This run uses the ASAP7 PDK with modified .lib files. The gates' delay, capacitance and power values were changed, so the results differ from those of the original ASAP7. The other PDK files (.lef, .gds, wire RC) are unchanged.

==> src/rtl/bip_pkg.sv <==
// Shared definitions for the BIP control unit: field widths, opcodes,
// accumulator source encodings and the fetch/decode state type.
package bip_pkg;

  localparam int PC_WIDTH      = 11;
  localparam int INSTR_WIDTH   = 16;
  localparam int OPCODE_WIDTH  = 5;
  localparam int OPERAND_WIDTH = INSTR_WIDTH - OPCODE_WIDTH;
  localparam int CNT_WIDTH     = 16;

  localparam logic [OPCODE_WIDTH-1:0] OP_HLT  = 5'b00000;
  localparam logic [OPCODE_WIDTH-1:0] OP_STO  = 5'b00001;
  localparam logic [OPCODE_WIDTH-1:0] OP_LD   = 5'b00010;
  localparam logic [OPCODE_WIDTH-1:0] OP_LDI  = 5'b00011;
  localparam logic [OPCODE_WIDTH-1:0] OP_ADD  = 5'b00100;
  localparam logic [OPCODE_WIDTH-1:0] OP_ADDI = 5'b00101;
  localparam logic [OPCODE_WIDTH-1:0] OP_SUB  = 5'b00110;
  localparam logic [OPCODE_WIDTH-1:0] OP_SUBI = 5'b00111;

  localparam logic [1:0] SEL_A_MEM = 2'd0;
  localparam logic [1:0] SEL_A_IMM = 2'd1;
  localparam logic [1:0] SEL_A_ALU = 2'd2;

  typedef enum logic [1:0] {
    FETCH  = 2'd0,
    DECODE = 2'd1,
    HALT   = 2'd2
  } state_t;

endpackage

==> src/rtl/bip_decoder.sv <==
// Combinational opcode decoder; every output is zero unless en is high,
// so the caller only has to qualify it with the DECODE state.
module bip_decoder
  import bip_pkg::*;
(
  input  logic                    en,
  input  logic [OPCODE_WIDTH-1:0] opcode,
  output logic [1:0]              sel_a,
  output logic                    sel_b,
  output logic                    alu_op,
  output logic                    wr_acc,
  output logic                    wr_ram,
  output logic                    rd_ram,
  output logic                    illegal,
  output logic                    is_halt
);

  always_comb begin
    sel_a   = SEL_A_MEM;
    sel_b   = 1'b0;
    alu_op  = 1'b0;
    wr_acc  = 1'b0;
    wr_ram  = 1'b0;
    rd_ram  = 1'b0;
    illegal = 1'b0;
    is_halt = 1'b0;
    if (en) begin
      case (opcode)
        OP_HLT:  is_halt = 1'b1;
        OP_STO:  wr_ram  = 1'b1;
        OP_LD: begin
          rd_ram = 1'b1;
          wr_acc = 1'b1;
        end
        OP_LDI: begin
          wr_acc = 1'b1;
          sel_a  = SEL_A_IMM;
        end
        OP_ADD, OP_SUB: begin
          rd_ram = 1'b1;
          wr_acc = 1'b1;
          sel_a  = SEL_A_ALU;
          alu_op = (opcode == OP_SUB);
        end
        OP_ADDI, OP_SUBI: begin
          wr_acc = 1'b1;
          sel_a  = SEL_A_ALU;
          sel_b  = 1'b1;
          alu_op = (opcode == OP_SUBI);
        end
        default: illegal = 1'b1;
      endcase
    end
  end

endmodule

==> src/rtl/bip_control.sv <==
// BIP control unit: two-cycle fetch/decode sequencer with program counter,
// halt state and a saturating count of active (non-halted) clocks.
module bip_control
  import bip_pkg::*;
(
  input  logic                     clk,
  input  logic                     rst,
  input  logic [INSTR_WIDTH-1:0]   instr_data,
  output logic [PC_WIDTH-1:0]      pc_addr,
  output logic [OPERAND_WIDTH-1:0] operand,
  output logic [1:0]               sel_a,
  output logic                     sel_b,
  output logic                     alu_op,
  output logic                     wr_acc,
  output logic                     wr_ram,
  output logic                     rd_ram,
  output logic                     halted,
  output logic                     illegal_op,
  output logic [CNT_WIDTH-1:0]     cycle_count
);

  state_t                   state_q, state_d;
  logic [PC_WIDTH-1:0]      pc_q, pc_d;
  logic [CNT_WIDTH-1:0]     cnt_q, cnt_d;
  logic [OPERAND_WIDTH-1:0] operand_q, operand_d;
  logic                     dec_en;
  logic                     dec_halt;

  assign dec_en = (state_q == DECODE);

  bip_decoder u_decoder (
    .en      (dec_en),
    .opcode  (instr_data[INSTR_WIDTH-1:OPERAND_WIDTH]),
    .sel_a   (sel_a),
    .sel_b   (sel_b),
    .alu_op  (alu_op),
    .wr_acc  (wr_acc),
    .wr_ram  (wr_ram),
    .rd_ram  (rd_ram),
    .illegal (illegal_op),
    .is_halt (dec_halt)
  );

  always_comb begin
    state_d   = state_q;
    pc_d      = pc_q;
    cnt_d     = cnt_q;
    operand_d = operand_q;
    case (state_q)
      FETCH: state_d = DECODE;
      DECODE: begin
        operand_d = instr_data[OPERAND_WIDTH-1:0];
        if (dec_halt) begin
          state_d = HALT;
        end else begin
          state_d = FETCH;
          pc_d    = pc_q + PC_WIDTH'(1);
        end
      end
      HALT:    state_d = HALT;
      default: state_d = FETCH;
    endcase
    // The HLT decode cycle itself still counts; only cycles spent halted do not.
    if ((state_q != HALT) && (cnt_q != {CNT_WIDTH{1'b1}})) begin
      cnt_d = cnt_q + CNT_WIDTH'(1);
    end
  end

  always_ff @(posedge clk or negedge rst) begin
    if (!rst) begin
      state_q   <= FETCH;
      pc_q      <= '0;
      cnt_q     <= '0;
      operand_q <= '0;
    end else begin
      state_q   <= state_d;
      pc_q      <= pc_d;
      cnt_q     <= cnt_d;
      operand_q <= operand_d;
    end
  end

  assign pc_addr     = pc_q;
  assign operand     = dec_en ? instr_data[OPERAND_WIDTH-1:0] : operand_q;
  assign halted      = (state_q == HALT);
  assign cycle_count = cnt_q;

endmodule

==> config.mk <==
export PLATFORM = asap7
export DESIGN_NAME = bip_control
export DESIGN_NICKNAME = d
export VERILOG_FILES = /design/src/rtl/bip_pkg.sv /design/src/rtl/bip_decoder.sv /design/src/rtl/bip_control.sv
export SDC_FILE = /design/constraint.sdc
export NUM_CORES = 1
export LEC_CHECK = 0
export BC_NLDM_LIB_FILES = /design/modified/asap7sc7p5t_AO_RVT_FF_nldm_211120.lib /design/modified/asap7sc7p5t_INVBUF_RVT_FF_nldm_220122.lib /design/modified/asap7sc7p5t_OA_RVT_FF_nldm_211120.lib /design/modified/asap7sc7p5t_SIMPLE_RVT_FF_nldm_211120.lib /design/modified/asap7sc7p5t_SEQ_RVT_FF_nldm_220123.lib
export BUFFER_PORTS_ARGS = -buffer_cell BUFx2_ASAP7_75t_R
export CAP_MARGIN = 30
export CORE_UTILIZATION = 45
export CORNER = BC
export DETAILED_ROUTE_END_ITERATION = 6
export GPL_TIMING_DRIVEN = 0
export PLACE_DENSITY = 0.76
export SYNTH_ARGS = -nofsm -noshare
export SYNTH_HDL_FRONTEND = slang
export SYNTH_SLANG_ARGS = --single-unit
==> constraint.sdc <==
# times in ps, capacitances in fF
create_clock -name clk -period 140 [get_ports clk]
set_input_delay 7 -clock clk [delete_from_list [all_inputs] [get_ports clk]]
set_output_delay 7 -clock clk [all_outputs]
set_load 2 [all_outputs]
==> asap7_excerpts/config.mk <==
# From asap7/config.mk (excerpt)
# The design's config.mk overrides what is set with ?=.
export DONT_USE_CELLS          = *x1p*_ASAP7* *xp*_ASAP7*
export DONT_USE_CELLS          += SDF* ICG*
export IO_PLACER_H             ?= M4
export IO_PLACER_V             ?= M5
export MIN_ROUTING_LAYER       ?= M2
export MIN_CLK_ROUTING_LAYER   ?= M4
export MAX_ROUTING_LAYER       ?= M7
==> asap7_excerpts/tech.lef <==
# From asap7/lef/asap7_tech_1x_201209.lef (excerpt)
LAYER M1
  TYPE ROUTING ;
  DIRECTION VERTICAL ;
  PITCH 0.036 ;
  WIDTH 0.018 ;
END M1
LAYER M2
  TYPE ROUTING ;
  DIRECTION HORIZONTAL ;
  WIDTH 0.018 ;
  PITCH 0.045 0.036 ;
END M2
LAYER M3
  TYPE ROUTING ;
  DIRECTION VERTICAL ;
  PITCH 0.036 ;
  WIDTH 0.018 ;
END M3
LAYER M4
  TYPE ROUTING ;
  DIRECTION HORIZONTAL ;
  PITCH 0.048 ;
  WIDTH 0.024 ;
END M4
LAYER M5
  TYPE ROUTING ;
  DIRECTION VERTICAL ;
  PITCH 0.048 ;
  WIDTH 0.024 ;
END M5
LAYER M6
  TYPE ROUTING ;
  DIRECTION HORIZONTAL ;
  PITCH 0.064 ;
  WIDTH 0.032 ;
END M6
LAYER M7
  TYPE ROUTING ;
  DIRECTION VERTICAL ;
  PITCH 0.064 ;
  WIDTH 0.032 ;
  TYPE ROUTING ;
  DIRECTION VERTICAL ;
END M7
# From asap7/lef/asap7sc7p5t_28_R_1x_220121a.lef (excerpt)
SITE asap7sc7p5t
  CLASS CORE ;
  SIZE 0.054 BY 0.270 ;
END asap7sc7p5t
==> asap7_excerpts/setRC.tcl <==
# From asap7/setRC.tcl (excerpt)
# kohm/um and fF/um, for estimates until the routed wires are extracted.
set_layer_rc -layer M2 -resistance 4.62311E-02 -capacitance 1.84542E-01
set_layer_rc -layer M3 -resistance 3.63251E-02 -capacitance 1.53955E-01
set_layer_rc -layer M4 -resistance 2.03083E-02 -capacitance 1.89434E-01
set_layer_rc -layer M5 -resistance 1.93005E-02 -capacitance 1.71593E-01
set_layer_rc -layer M6 -resistance 1.18619E-02 -capacitance 1.76146E-01
set_layer_rc -layer M7 -resistance 1.25311E-02 -capacitance 1.47030E-01
set_wire_rc -signal -resistance 3.23151E-02 -capacitance 1.73323E-01
set_wire_rc -clock -resistance 5.13971E-02 -capacitance 1.44549E-01
==> asap7_excerpts/modified/cells.lib <==
/* Modified .lib (not the original ASAP7 values) */
/* An excerpt, not the whole library; the values are the modified ones that the flow read. Cells:
   for some kinds of gate, the type with the most total area after synthesis. It also covers part of
   the worst setup path after layout. Some of that path's arcs have their delay table, with only the
   index points near the path's slews and loads. The other tables are samples, cut to their first
   index points. Units and nominal conditions, the same in each file, are given once. Other cells,
   attributes and tables are omitted. */
/* /design/modified/asap7sc7p5t_AO_RVT_FF_nldm_211120.lib (modified) */
library (asap7sc7p5t_AO_RVT_FF_nldm_211120) {
  delay_model : table_lookup;
  capacitive_load_unit (1,ff);
  leakage_power_unit : "1pW";
  time_unit : "1ps";
  voltage_unit : "1V";
  nom_voltage : 0.77;
  lu_table_template (delay_template_7x7_x1) {
    variable_1 : input_net_transition;
    variable_2 : total_output_net_capacitance;
  }
  cell (AOI211x1_ASAP7_75t_R) {
    area : 0.17496;
    leakage_power () {
      value : 79.0518;
    }
    pin (Y) {
      direction : output;
      function : "(!A1 * !B * !C) + (!A2 * !B * !C)";
      timing () {
        related_pin : "A1";
        timing_sense : negative_unate;
        timing_type : combinational;
        cell_rise (delay_template_7x7_x1) {
          index_1 ("5, 10, 20");
          index_2 ("0.72, 1.44");
          values ( \
            "5.67972, 7.30544", \
            "6.29967, 7.93284", \
            "7.21452, 8.96711" \
          );
        }
      }
    }
    pin (A1) {
      direction : input;
      capacitance : 0.924928;
      rise_capacitance : 0.916171;
      fall_capacitance : 0.924928;
    }
    pin (A2) {
      direction : input;
      capacitance : 1.00697;
      rise_capacitance : 0.990999;
      fall_capacitance : 1.00697;
    }
    pin (B) {
      direction : input;
      capacitance : 0.984824;
      rise_capacitance : 0.96835;
      fall_capacitance : 0.984824;
    }
    pin (C) {
      direction : input;
      capacitance : 1.07028;
      rise_capacitance : 1.07028;
      fall_capacitance : 1.06861;
    }
  }
}
/* /design/modified/asap7sc7p5t_INVBUF_RVT_FF_nldm_220122.lib (modified) */
library (asap7sc7p5t_INVBUF_RVT_FF_nldm_211120) {
  lu_table_template (delay_template_7x7_x1) {
    variable_1 : input_net_transition;
    variable_2 : total_output_net_capacitance;
  }
  cell (BUFx2_ASAP7_75t_R) {
    area : 0.0729;
    leakage_power () {
      value : 108.723;
    }
    pin (Y) {
      direction : output;
      function : "A";
      timing () {
        related_pin : "A";
        timing_sense : positive_unate;
        timing_type : combinational;
        cell_rise (delay_template_7x7_x1) {
          index_1 ("5, 10");
          index_2 ("1.44, 2.88, 5.76");
          values ( \
            "7.31481, 8.63311, 10.9707", \
            "8.19375, 9.50868, 11.8477" \
          );
        }
      }
    }
    pin (A) {
      direction : input;
      capacitance : 0.582812;
      rise_capacitance : 0.582812;
      fall_capacitance : 0.582473;
    }
  }
  cell (INVx1_ASAP7_75t_R) {
    area : 0.04374;
    leakage_power () {
      value : 34.247;
    }
    pin (Y) {
      direction : output;
      function : "!A";
      timing () {
        related_pin : "A";
        timing_sense : negative_unate;
        timing_type : combinational;
        cell_rise (delay_template_7x7_x1) {
          index_1 ("5, 10, 20");
          index_2 ("0.72, 1.44, 2.88");
          values ( \
            "3.03736, 4.19227, 6.45377", \
            "3.90171, 5.17572, 7.42704", \
            "5.12494, 6.81721, 9.48384" \
          );
        }
      }
    }
    pin (A) {
      direction : input;
      capacitance : 0.670042;
      rise_capacitance : 0.670004;
      fall_capacitance : 0.670042;
    }
  }
}
/* /design/modified/asap7sc7p5t_OA_RVT_FF_nldm_211120.lib (modified) */
library (asap7sc7p5t_OA_RVT_FF_nldm_211120) {
  lu_table_template (delay_template_7x7_x1) {
    variable_1 : input_net_transition;
    variable_2 : total_output_net_capacitance;
  }
  power_lut_template (power_template_7x7_x1) {
    variable_1 : input_transition_time;
    variable_2 : total_output_net_capacitance;
  }
  cell (OA21x2_ASAP7_75t_R) {
    area : 0.10206;
    leakage_power () {
      value : 181.141;
    }
    pin (Y) {
      direction : output;
      function : "(A1 * B) + (A2 * B)";
      timing () {
        related_pin : "A1";
        timing_sense : positive_unate;
        timing_type : combinational;
        cell_fall (delay_template_7x7_x1) {
          index_1 ("10, 20");
          index_2 ("1.44, 2.88");
          values ( \
            "17.875, 20.3307", \
            "20.0522, 22.5002" \
          );
        }
      }
      internal_power () {
        related_pin : "B";
        when : "(!A1 * A2)";
        rise_power (power_template_7x7_x1) {
          index_1 ("5, 10, 20");
          index_2 ("1.44, 2.88, 5.76");
          values ( \
            "0.2211, 0.231332, 0.242734", \
            "0.215092, 0.224645, 0.236653", \
            "0.210249, 0.217085, 0.221296" \
          );
        }
      }
    }
    pin (A1) {
      direction : input;
      capacitance : 0.562705;
      rise_capacitance : 0.555209;
      fall_capacitance : 0.562705;
    }
    pin (A2) {
      direction : input;
      capacitance : 0.590126;
      rise_capacitance : 0.590126;
      fall_capacitance : 0.590063;
    }
    pin (B) {
      direction : input;
      capacitance : 0.579052;
      rise_capacitance : 0.579052;
      fall_capacitance : 0.572619;
    }
  }
}
/* /design/modified/asap7sc7p5t_SIMPLE_RVT_FF_nldm_211120.lib (modified) */
library (asap7sc7p5t_SIMPLE_RVT_FF_nldm_250407) {
  lu_table_template (delay_template_7x7) {
    variable_1 : input_net_transition;
    variable_2 : total_output_net_capacitance;
  }
  power_lut_template (power_template_7x7) {
    variable_1 : input_transition_time;
    variable_2 : total_output_net_capacitance;
  }
  cell (AND2x2_ASAP7_75t_R) {
    area : 0.08748;
    cell_leakage_power : 135.256;
    leakage_power () {
      value : 135.256;
    }
    pin (Y) {
      direction : output;
      function : "(A * B)";
      timing () {
        related_pin : "A";
        timing_sense : positive_unate;
        timing_type : combinational;
        cell_rise (delay_template_7x7) {
          index_1 ("5, 10");
          index_2 ("1.44, 2.88");
          values ( \
            "12.9006, 15.1096", \
            "13.7617, 15.9686" \
          );
        }
      }
    }
    pin (A) {
      direction : input;
      capacitance : 0.593803;
      rise_capacitance : 0.593803;
      fall_capacitance : 0.581948;
    }
    pin (B) {
      direction : input;
      capacitance : 0.605862;
      rise_capacitance : 0.604946;
      fall_capacitance : 0.605862;
    }
  }
  cell (NAND2x1_ASAP7_75t_R) {
    area : 0.08748;
    cell_leakage_power : 86.8971;
    leakage_power () {
      value : 86.8971;
    }
    pin (Y) {
      direction : output;
      function : "(!A) + (!B)";
      timing () {
        related_pin : "A";
        timing_sense : negative_unate;
        timing_type : combinational;
        cell_rise (delay_template_7x7) {
          index_1 ("5, 10");
          index_2 ("0.72, 1.44, 2.88");
          values ( \
            "4.34277, 5.46403, 7.64361", \
            "5.26063, 6.38859, 8.58301" \
          );
        }
      }
    }
    pin (A) {
      direction : input;
      capacitance : 0.971082;
      rise_capacitance : 0.971082;
      fall_capacitance : 0.940779;
    }
    pin (B) {
      direction : input;
      capacitance : 0.972495;
      rise_capacitance : 0.971046;
      fall_capacitance : 0.972495;
    }
  }
  cell (NOR2x1_ASAP7_75t_R) {
    area : 0.08748;
    cell_leakage_power : 72.4792;
    leakage_power () {
      value : 72.4792;
    }
    pin (Y) {
      direction : output;
      function : "(!A * !B)";
      timing () {
        related_pin : "A";
        timing_sense : negative_unate;
        timing_type : combinational;
        cell_rise (delay_template_7x7) {
          index_1 ("5, 10, 20");
          index_2 ("0.72, 1.44, 2.88");
          values ( \
            "5.01103, 6.40619, 9.13493", \
            "5.91112, 7.35081, 10.0932", \
            "7.07073, 8.78723, 11.8345" \
          );
        }
      }
    }
    pin (A) {
      direction : input;
      capacitance : 0.99139;
      rise_capacitance : 0.958003;
      fall_capacitance : 0.99139;
    }
    pin (B) {
      direction : input;
      capacitance : 1.00481;
      rise_capacitance : 1.00481;
      fall_capacitance : 1.00303;
    }
  }
  cell (OR4x1_ASAP7_75t_R) {
    area : 0.10206;
    cell_leakage_power : 54.6321;
    leakage_power () {
      value : 54.6321;
    }
    pin (Y) {
      direction : output;
      function : "(A) + (B) + (C) + (D)";
      timing () {
        related_pin : "D";
        timing_sense : positive_unate;
        timing_type : combinational;
        cell_fall (delay_template_7x7) {
          index_1 ("20, 40, 80");
          index_2 ("1.44, 2.88");
          values ( \
            "17.784, 20.5111", \
            "19.1979, 21.9643", \
            "21.2189, 24.0543" \
          );
        }
      }
    }
    pin (A) {
      direction : input;
      capacitance : 0.65693;
      rise_capacitance : 0.65693;
      fall_capacitance : 0.65538;
    }
    pin (B) {
      direction : input;
      capacitance : 0.613645;
      rise_capacitance : 0.602144;
      fall_capacitance : 0.613645;
    }
    pin (C) {
      direction : input;
      capacitance : 0.612334;
      rise_capacitance : 0.599666;
      fall_capacitance : 0.612334;
    }
    pin (D) {
      direction : input;
      capacitance : 0.630443;
      rise_capacitance : 0.61667;
      fall_capacitance : 0.630443;
    }
  }
  cell (TIEHIx1_ASAP7_75t_R) {
    area : 0.04374;
    cell_leakage_power : 1.1416;
    leakage_power () {
      value : 1.1416;
    }
    pin (H) {
      direction : output;
      function : "1";
    }
  }
  cell (XNOR2x2_ASAP7_75t_R) {
    area : 0.16038;
    cell_leakage_power : 146.647;
    leakage_power () {
      value : 146.647;
    }
    pin (Y) {
      direction : output;
      function : "(A * B) + (!A * !B)";
      timing () {
        related_pin : "B";
        timing_sense : non_unate;
        timing_type : combinational;
        cell_rise (delay_template_7x7) {
          index_1 ("5, 10");
          index_2 ("1.44, 2.88, 5.76");
          values ( \
            "19.4692, 21.6514, 25.5509", \
            "20.8781, 23.0535, 26.9578" \
          );
        }
      }
      internal_power () {
        related_pin : "B";
        rise_power (power_template_7x7) {
          index_1 ("5, 10");
          index_2 ("1.44, 2.88, 5.76");
          values ( \
            "1.19157, 1.21038, 1.22634", \
            "1.18019, 1.19787, 1.2148" \
          );
        }
      }
    }
    pin (A) {
      direction : input;
      capacitance : 1.03895;
      rise_capacitance : 1.0328;
      fall_capacitance : 1.03895;
    }
    pin (B) {
      direction : input;
      capacitance : 0.973766;
      rise_capacitance : 0.973766;
      fall_capacitance : 0.881488;
    }
  }
}
/* /design/modified/asap7sc7p5t_SEQ_RVT_FF_nldm_220123.lib (modified) */
library (asap7sc7p5t_SEQ_RVT_FF_nldm_220123) {
  lu_table_template (delay_template_7x7) {
    variable_1 : input_net_transition;
    variable_2 : total_output_net_capacitance;
  }
  power_lut_template (passive_power_template_7x1) {
    variable_1 : input_transition_time;
  }
  cell (DFFASRHQNx1_ASAP7_75t_R) {
    area : 0.37908;
    leakage_power () {
      value : 261.219;
    }
    pin (QN) {
      direction : output;
      function : "IQN";
      timing () {
        related_pin : "CLK";
        timing_sense : non_unate;
        timing_type : rising_edge;
        cell_fall (delay_template_7x7) {
          index_1 ("5, 10, 20");
          index_2 ("1.44, 2.88, 5.76");
          values ( \
            "35.1834, 40.6782, 49.0592", \
            "36.5208, 42.0162, 50.3947", \
            "38.9533, 44.4562, 52.8351" \
          );
        }
      }
    }
    pin (CLK) {
      direction : input;
      capacitance : 0.467931;
      rise_capacitance : 0.467931;
      fall_capacitance : 0.467751;
      internal_power () {
        when : "(!D * !RESETN * !SETN * !QN)";
        rise_power (passive_power_template_7x1) {
          index_1 ("5, 10");
          values ( \
            "0.183975, 0.181313" \
          );
        }
      }
    }
    pin (D) {
      direction : input;
      capacitance : 0.579789;
      rise_capacitance : 0.579789;
      fall_capacitance : 0.577075;
    }
    pin (RESETN) {
      direction : input;
      capacitance : 0.746705;
      rise_capacitance : 0.746705;
      fall_capacitance : 0.744282;
    }
    pin (SETN) {
      direction : input;
      capacitance : 1.08295;
      rise_capacitance : 1.08076;
      fall_capacitance : 1.08295;
    }
    ff (IQN,IQNN) {
      clear : "!SETN";
      clocked_on : "CLK";
      next_state : "!D";
      preset : "!RESETN";
    }
  }
}
Results with the modified .lib:
* Word-level counts from Yosys, hierarchy flattened
Cells that the tools add are included.
** Word-level totals
- Bits in registers :: 40
- Bits in latches :: 0
- Memory bits (writable) :: 0
- Memory bits (read-only) :: 0
- Input bits :: 18
- Output and inout port bits :: 47
- Memories kept :: 0
** Operators by class
- Add/subtract/negate cells :: 2
- Multipliers :: 0
- Div/mod/pow operators :: 0
- Magnitude comparators :: 0
- Equality and inequality tests :: 11
- Shifts and indexed selects :: 0
- Multiplexer cells :: 19
- Bitwise gates (word level) :: 1
- Reduce and logical (&&, ||, !) cells :: 10
** Operators by type and width (number)
- 5-bit by 3-bit equality test with 1-bit output (second input constant) :: 4
- 16-bit by 1-bit adder with 16-bit output (second input constant) :: 1
- 16-bit inequality test (second input constant) :: 1
- 1-bit two-way mux :: 13
- 11-bit by 1-bit adder with 11-bit output (second input constant) :: 1
- 11-bit two-way mux :: 1
- 5-bit by 2-bit equality test with 1-bit output (second input constant) :: 2
- 8-bit OR reduction :: 1
- 2-bit case mux with 3 select lines :: 1
- 6-bit OR reduction :: 1
- 5-bit by 1-bit equality test with 1-bit output (second input constant) :: 1
- 5-bit zero test :: 1
- 2-bit two-way mux :: 2
- 2-bit case mux with 2 select lines :: 1
- 2-bit OR reduction :: 2
- 4-bit OR reduction :: 1
- 3-bit OR reduction :: 1
- 2-bit by 1-bit equality test with 1-bit output (second input constant) :: 1
- 2-bit equality test (second input constant) :: 1
- 2-bit zero test :: 1
- 2-bit inequality test (second input constant) :: 1
- 1-bit case mux with 2 select lines :: 1
- 2-bit AND reduction :: 1
- 1-bit logical AND :: 1
- 1-bit inverter :: 1

* Longest topological paths before layout
- Word-level depth :: 5
- Depth in mapped cells :: 6
- Gate-level depth less buffers :: 5

* Modules after synthesis
From an unflattened synthesis, not the netlist that was laid out.
** Second synthesis, totals
- Cells, all modules :: 183
- Area, all modules :: 28.883 µm²
** Modules (own cells, without submodules)
- bip_control :: times used 1, cells each 167, area each 27.308 µm²
- bip_decoder :: times used 1, cells each 16, area each 1.575 µm²

* Worst setup path before layout
No wires, ideal clock.
- Path type :: register -> register
- Start point :: register cnt_q[5] (netlist: cycle_count[5])
- End point :: register cnt_q[0] (netlist: cycle_count[0])
- Arrival :: 119.3 ps
- Data required time :: 127.3 ps
- Setup slack :: 7.9 ps
- Cell stages (with the launch flop) :: 5
- Buffers on the path :: 0
- Clock period less this slack :: 132.1 ps
- Cell sequence :: DFFASRHQNx1 -> OR5x1 -> OR3x2 -> OA21x2 -> XNOR2x2
** On the way
- Word-level cells in the longest chain between the ends :: 2
** Ends and longest elaborated chain
- from (decl) :: line bip_control.sv:24 : logic [CNT_WIDTH-1:0] cnt_q, cnt_d;
- from (signal assigned) :: line bip_control.sv:78 : cnt_q <= cnt_d;
- 16-bit inequality test :: line bip_control.sv:64 : if ((state_q != HALT) && (cnt_q != {CNT_WIDTH{1'b1}})) begin
- 1-bit logical AND :: line bip_control.sv:64
Every way passes these cells.
A chain may end at the register's enable or synchronous reset.

* Worst setup path after layout
- Start point :: register cnt_q[15] (netlist: cycle_count[15])
- End point :: register cnt_q[4] (netlist: cycle_count[4])
Same word-level chain as after synthesis.

* The excerpt's cells in the synthesized netlist
** Cells by type
- DFFASRHQNx1 :: number 40, total area 15.163 µm²
- XNOR2x2 :: number 13, total area 2.085 µm²
- OA21x2 :: number 18, total area 1.837 µm²
- INVx1 :: number 37, total area 1.618 µm²
- NAND2x1 :: number 14, total area 1.225 µm²
- OR4x1 :: number 9, total area 0.919 µm²
- AOI211x1 :: number 3, total area 0.525 µm²
- AND2x2 :: number 5, total area 0.437 µm²
- BUFx2 :: number 5, total area 0.364 µm²
- NOR2x1 :: number 2, total area 0.175 µm²
- TIEHIx1 :: number 1, total area 0.044 µm²
- types not in the excerpt (15) :: number 46, total area 5.424 µm²
- all cells :: number 193, total area 29.816 µm²

* Worst setup path after layout, arc by arc
Loads are pin plus wire capacitance. Wire resistance can move a delay away from a plain table lookup.
** Launch
- Path type :: register -> register
- Launch clock arrival :: 21.5 ps
** Arcs
- DFFASRHQNx1 :: arc CLK->QN, transitions rise->fall, input wire delay 0.0 ps, input transition 15.2 ps, fanout 4, output load 3.44 fF, arc delay 44.7 ps, output arrival 66.2 ps
- OR4x1 :: arc D->Y, transitions fall->fall, input wire delay 0.5 ps, input transition 26.7 ps, fanout 3, output load 2.78 fF, arc delay 20.6 ps, output arrival 87.3 ps
- OR3x2 :: arc A->Y, transitions fall->fall, input wire delay 0.4 ps, input transition 12.3 ps, fanout 10, output load 6.72 fF, arc delay 19.1 ps, output arrival 106.8 ps
- OA21x2 :: arc A1->Y, transitions fall->fall, input wire delay 0.7 ps, input transition 14.6 ps, fanout 1, output load 1.14 fF, arc delay 18.3 ps, output arrival 125.9 ps
- XNOR2x2 :: arc B->Y, transitions fall->rise, input wire delay 0.1 ps, input transition 7.3 ps, fanout 1, output load 0.71 fF, arc delay 19.0 ps, output arrival 145.0 ps
** At the end point
- Arrival :: 145.0 ps
- Data required time :: 148.8 ps
- Setup slack :: 3.8 ps

Results with the modified .lib:
==> flow_metrics.env <==
export IMPL_cp_max_fo=10
export IMPL_ioPinCount=65
export IMPL_cp_required_ps=149
export IMPL_clkSlewWorstSetupHoldPaths_ps=15
export IMPL_yosys_warnings=1
export IMPL_syn_inst=193
export IMPL_pwr_share_seq=0.372
export IMPL_drc=0
export IMPL_cts_tree="done"
export IMPL_syn_cell_area_um2=29.8
export IMPL_cp_end_kind="flip-flop"
export IMPL_switching_share=0.428
export IMPL_die_y_um=10.1
export IMPL_top_layer="M5"
export IMPL_clock_path_buffers=2
export IMPL_p_leak_nw=26.1
export IMPL_critPathArrivalTime_ps=145
export IMPL_hold_violations=0
export IMPL_p_sw_uw=155
export IMPL_fin_area_um2=40.5
export IMPL_whs_path_depth=3
export IMPL_m3_length_um=264
export IMPL_stdcell_count=383
export IMPL_drt_first_pass_iters=3
export IMPL_async_flop_share=1.00
export IMPL_finalWirelength_um=548
export IMPL_vdd_drop_max_v=0.00286
export IMPL_grt_total_usage=0.0701
export IMPL_cap_viol_max_count=0
export IMPL_detailed_place_hpwl_um=411
export IMPL_clkPwrFrac=0.528
export IMPL_core_um2=63.4
export IMPL_yosysMostFrequentCell="DFFASRHQNx1"
export IMPL_fin_worst_skew_ps=2.56
export IMPL_grt_max_degree=29
export IMPL_fmax_mhz=7340
export IMPL_portBuffers=64
export IMPL_nets=343
export IMPL_placed_cell_area_um2=37.9
export IMPL_powerDensity_nw_per_um2=8930
export IMPL_ys_seq_area_frac=0.509
export IMPL_synth_top_area_cell="DFFASRHQNx1"
export IMPL_clock_sinks=40
export IMPL_start_util=0.470
export IMPL_worstHoldPathType="input port to flip-flop"
export IMPL_fillers=357
export IMPL_ys_types=26
export IMPL_vias=2188
export IMPL_overflow=0
export IMPL_slew_viol_final=0
export IMPL_die_w_um=10.1
export IMPL_comb_power_share=0.099
export IMPL_synth_seq_cells=40
export IMPL_m4RoutedLength_um=64
export IMPL_internal_power_uw=207
export IMPL_routedWlPerCell_um=1.43
export IMPL_final_layout_size_suffix_gt1_frac=0.455
export IMPL_rsz0062_at_grt="no"
export IMPL_slew_limit_headroom=0.833
export IMPL_num_rows=29
export IMPL_tightest_slew_ps=53.4
export IMPL_drt_iter0_drc=23
export IMPL_clk_latency_ps=22
export IMPL_crit_type="flip-flop to flip-flop"
export IMPL_m2Wirelength_um=195
export IMPL_cts_made_buffers=5
export IMPL_fin_setup_tns_ps=0
export IMPL_antenna_cells=0
export IMPL_synthTopCellsByCount="DFFASRHQNx1, INVx1, OA21x2"
export IMPL_synthFlopType="DFFASRHQNx1"
export IMPL_area_growth_pct=35.7
export IMPL_fin_crit_sh=0.973
export IMPL_grt_pass1_wl_um=917
export IMPL_cp_start_kind="flip-flop"
export IMPL_synthDominantCellAreaShare=0.509
export IMPL_dp_cells=354
export IMPL_status="finished clean"
export IMPL_grt_pass1_vias=2100
export IMPL_drtAntennaViolNets=0
export IMPL_htree_levels=2
export IMPL_finalCriticalPeriod_ps=136
export IMPL_yosys_top_cells_area="DFFASRHQNx1, XNOR2x2, OA21x2"
export IMPL_place_congestion=0.516
export IMPL_worst_hold_slack_ps=1.29
export IMPL_dieArea_um2=103
export IMPL_syn_avg_cell_area_um2=0.154
export IMPL_final_setup_viol_count=0
export IMPL_cts_root_buffer="BUFx2"
export IMPL_worst_r2r_cell_count=4
export IMPL_viasPerCell=5.71
[layout make-up]
class                           count  area [um^2]  share of cell area
Buffer                              5        0.379             0.00937
Clock buffer                        7        0.671              0.0166
Inverter                           37         1.63              0.0404
Multi-Input combinational cell    110         12.8               0.317
Sequential cell                    40         15.2               0.375
Tap cell                           58         1.69              0.0418
Tie cell                           40         1.75              0.0432
Timing Repair Buffer               86         6.36               0.157
[critical path: stages, from the launching register on]
cell and delay [ps]:
DFFASRHQNx1 45, OR4x1 21, OR3x2 19, OA21x2 18, XNOR2x2 19
[what timing repair did]
action,in CTS,in global routing
setup buffers,1,5
pin swaps,1,0
hold endpoints to repair,52,2
endpoints found under the setup margin,1,20
gates resized for setup,2,2
hold buffers,15,1
[logic make-up (layout without fill, tap and decap cells)]
kind of cell	Yosys count	after routing	synth area share
and+or+nand+nor	56	56	0.183
buffers and inverters	42	135	0.0665
DFF	40	40	0.509
AOI/OAI and AO/OA	34	34	0.129
xor gates and xnor gates	20	20	0.111
other	1	40	0.00147
[final timing paths]
| kind | from | end | slack [ps] |
|---|---|---|---|
| setup / recovery | cycle_count[15] | cycle_count[4] | 4 |
| hold / removal | instr_data[12] | state_q[1] | 1 |
| setup reg to reg | cycle_count[15] | cycle_count[4] | 4 |
| hold reg to reg | pc_addr[10] | pc_addr[10] | 33 |
| max in group asynchronous | rst | cycle_count[4] | 102 |
| min in group asynchronous | rst | cycle_count[2] | 7 |
[routing by layer]
metal  vias up  GRT usage
M7           -          0
M6           0          0
M5           0     0.0237
M4          40     0.0385
M3         124      0.138
M2        1174      0.144
M1         850          -
[state kept, by name, indices dropped and copies added, names as in the netlist]
signal       flops
state_q          2
pc_addr         11
operand_q       11
cycle_count     16
[power groups by stage]
stage / clock, mW / sequential, mW / combinational, mW
after CTS: 0.197 / 0.135 / 0.0353
final: 0.191 / 0.135 / 0.0359
after floorplan: 0 / 0.138 / 0.0103
after global routing: 0.208 / 0.134 / 0.0388
after global placement: 0 / 0.138 / 0.0280
after detailed placement: 0 / 0.138 / 0.0282
[per-stage QoR]
stage / util / setup WS, ps / power (mW)
after CTS: 0.629 / 0.797 / 0.367
after global routing: 0.638 / 0.198 / 0.381
after floorplan: - / 7.95 / 0.148
after detailed placement: 0.597 / 2.39 / 0.166
after global placement: 0.597 / 2.90 / 0.166
final: 0.638 / 3.78 / 0.361
[placed cells by master, fill, tap and decap left out]
master and n:
AND5x1 1, AND2x2 5, INVx1 36, OR4x1 9
AND3x1 2, NAND2x2 1, OA21x2 18, XNOR2x1 7
OR5x1 5, INVx2 1, OAI21x1 4, AND4x1 3
AOI21x1 1, XNOR2x2 13, OR2x2 1, OR3x2 1
OR2x4 2, NOR2x1 2, BUFx3 7, BUFx12 1
NAND3x1 1, NOR3x2 1, AO21x1 1, DFFASRHQNx1 40
AOI211x1 3, BUFx2 90, OA211x2 7, NAND2x1 13
TIEHIx1 40, OR3x1 9
Power figures use the tool's default switching activity.
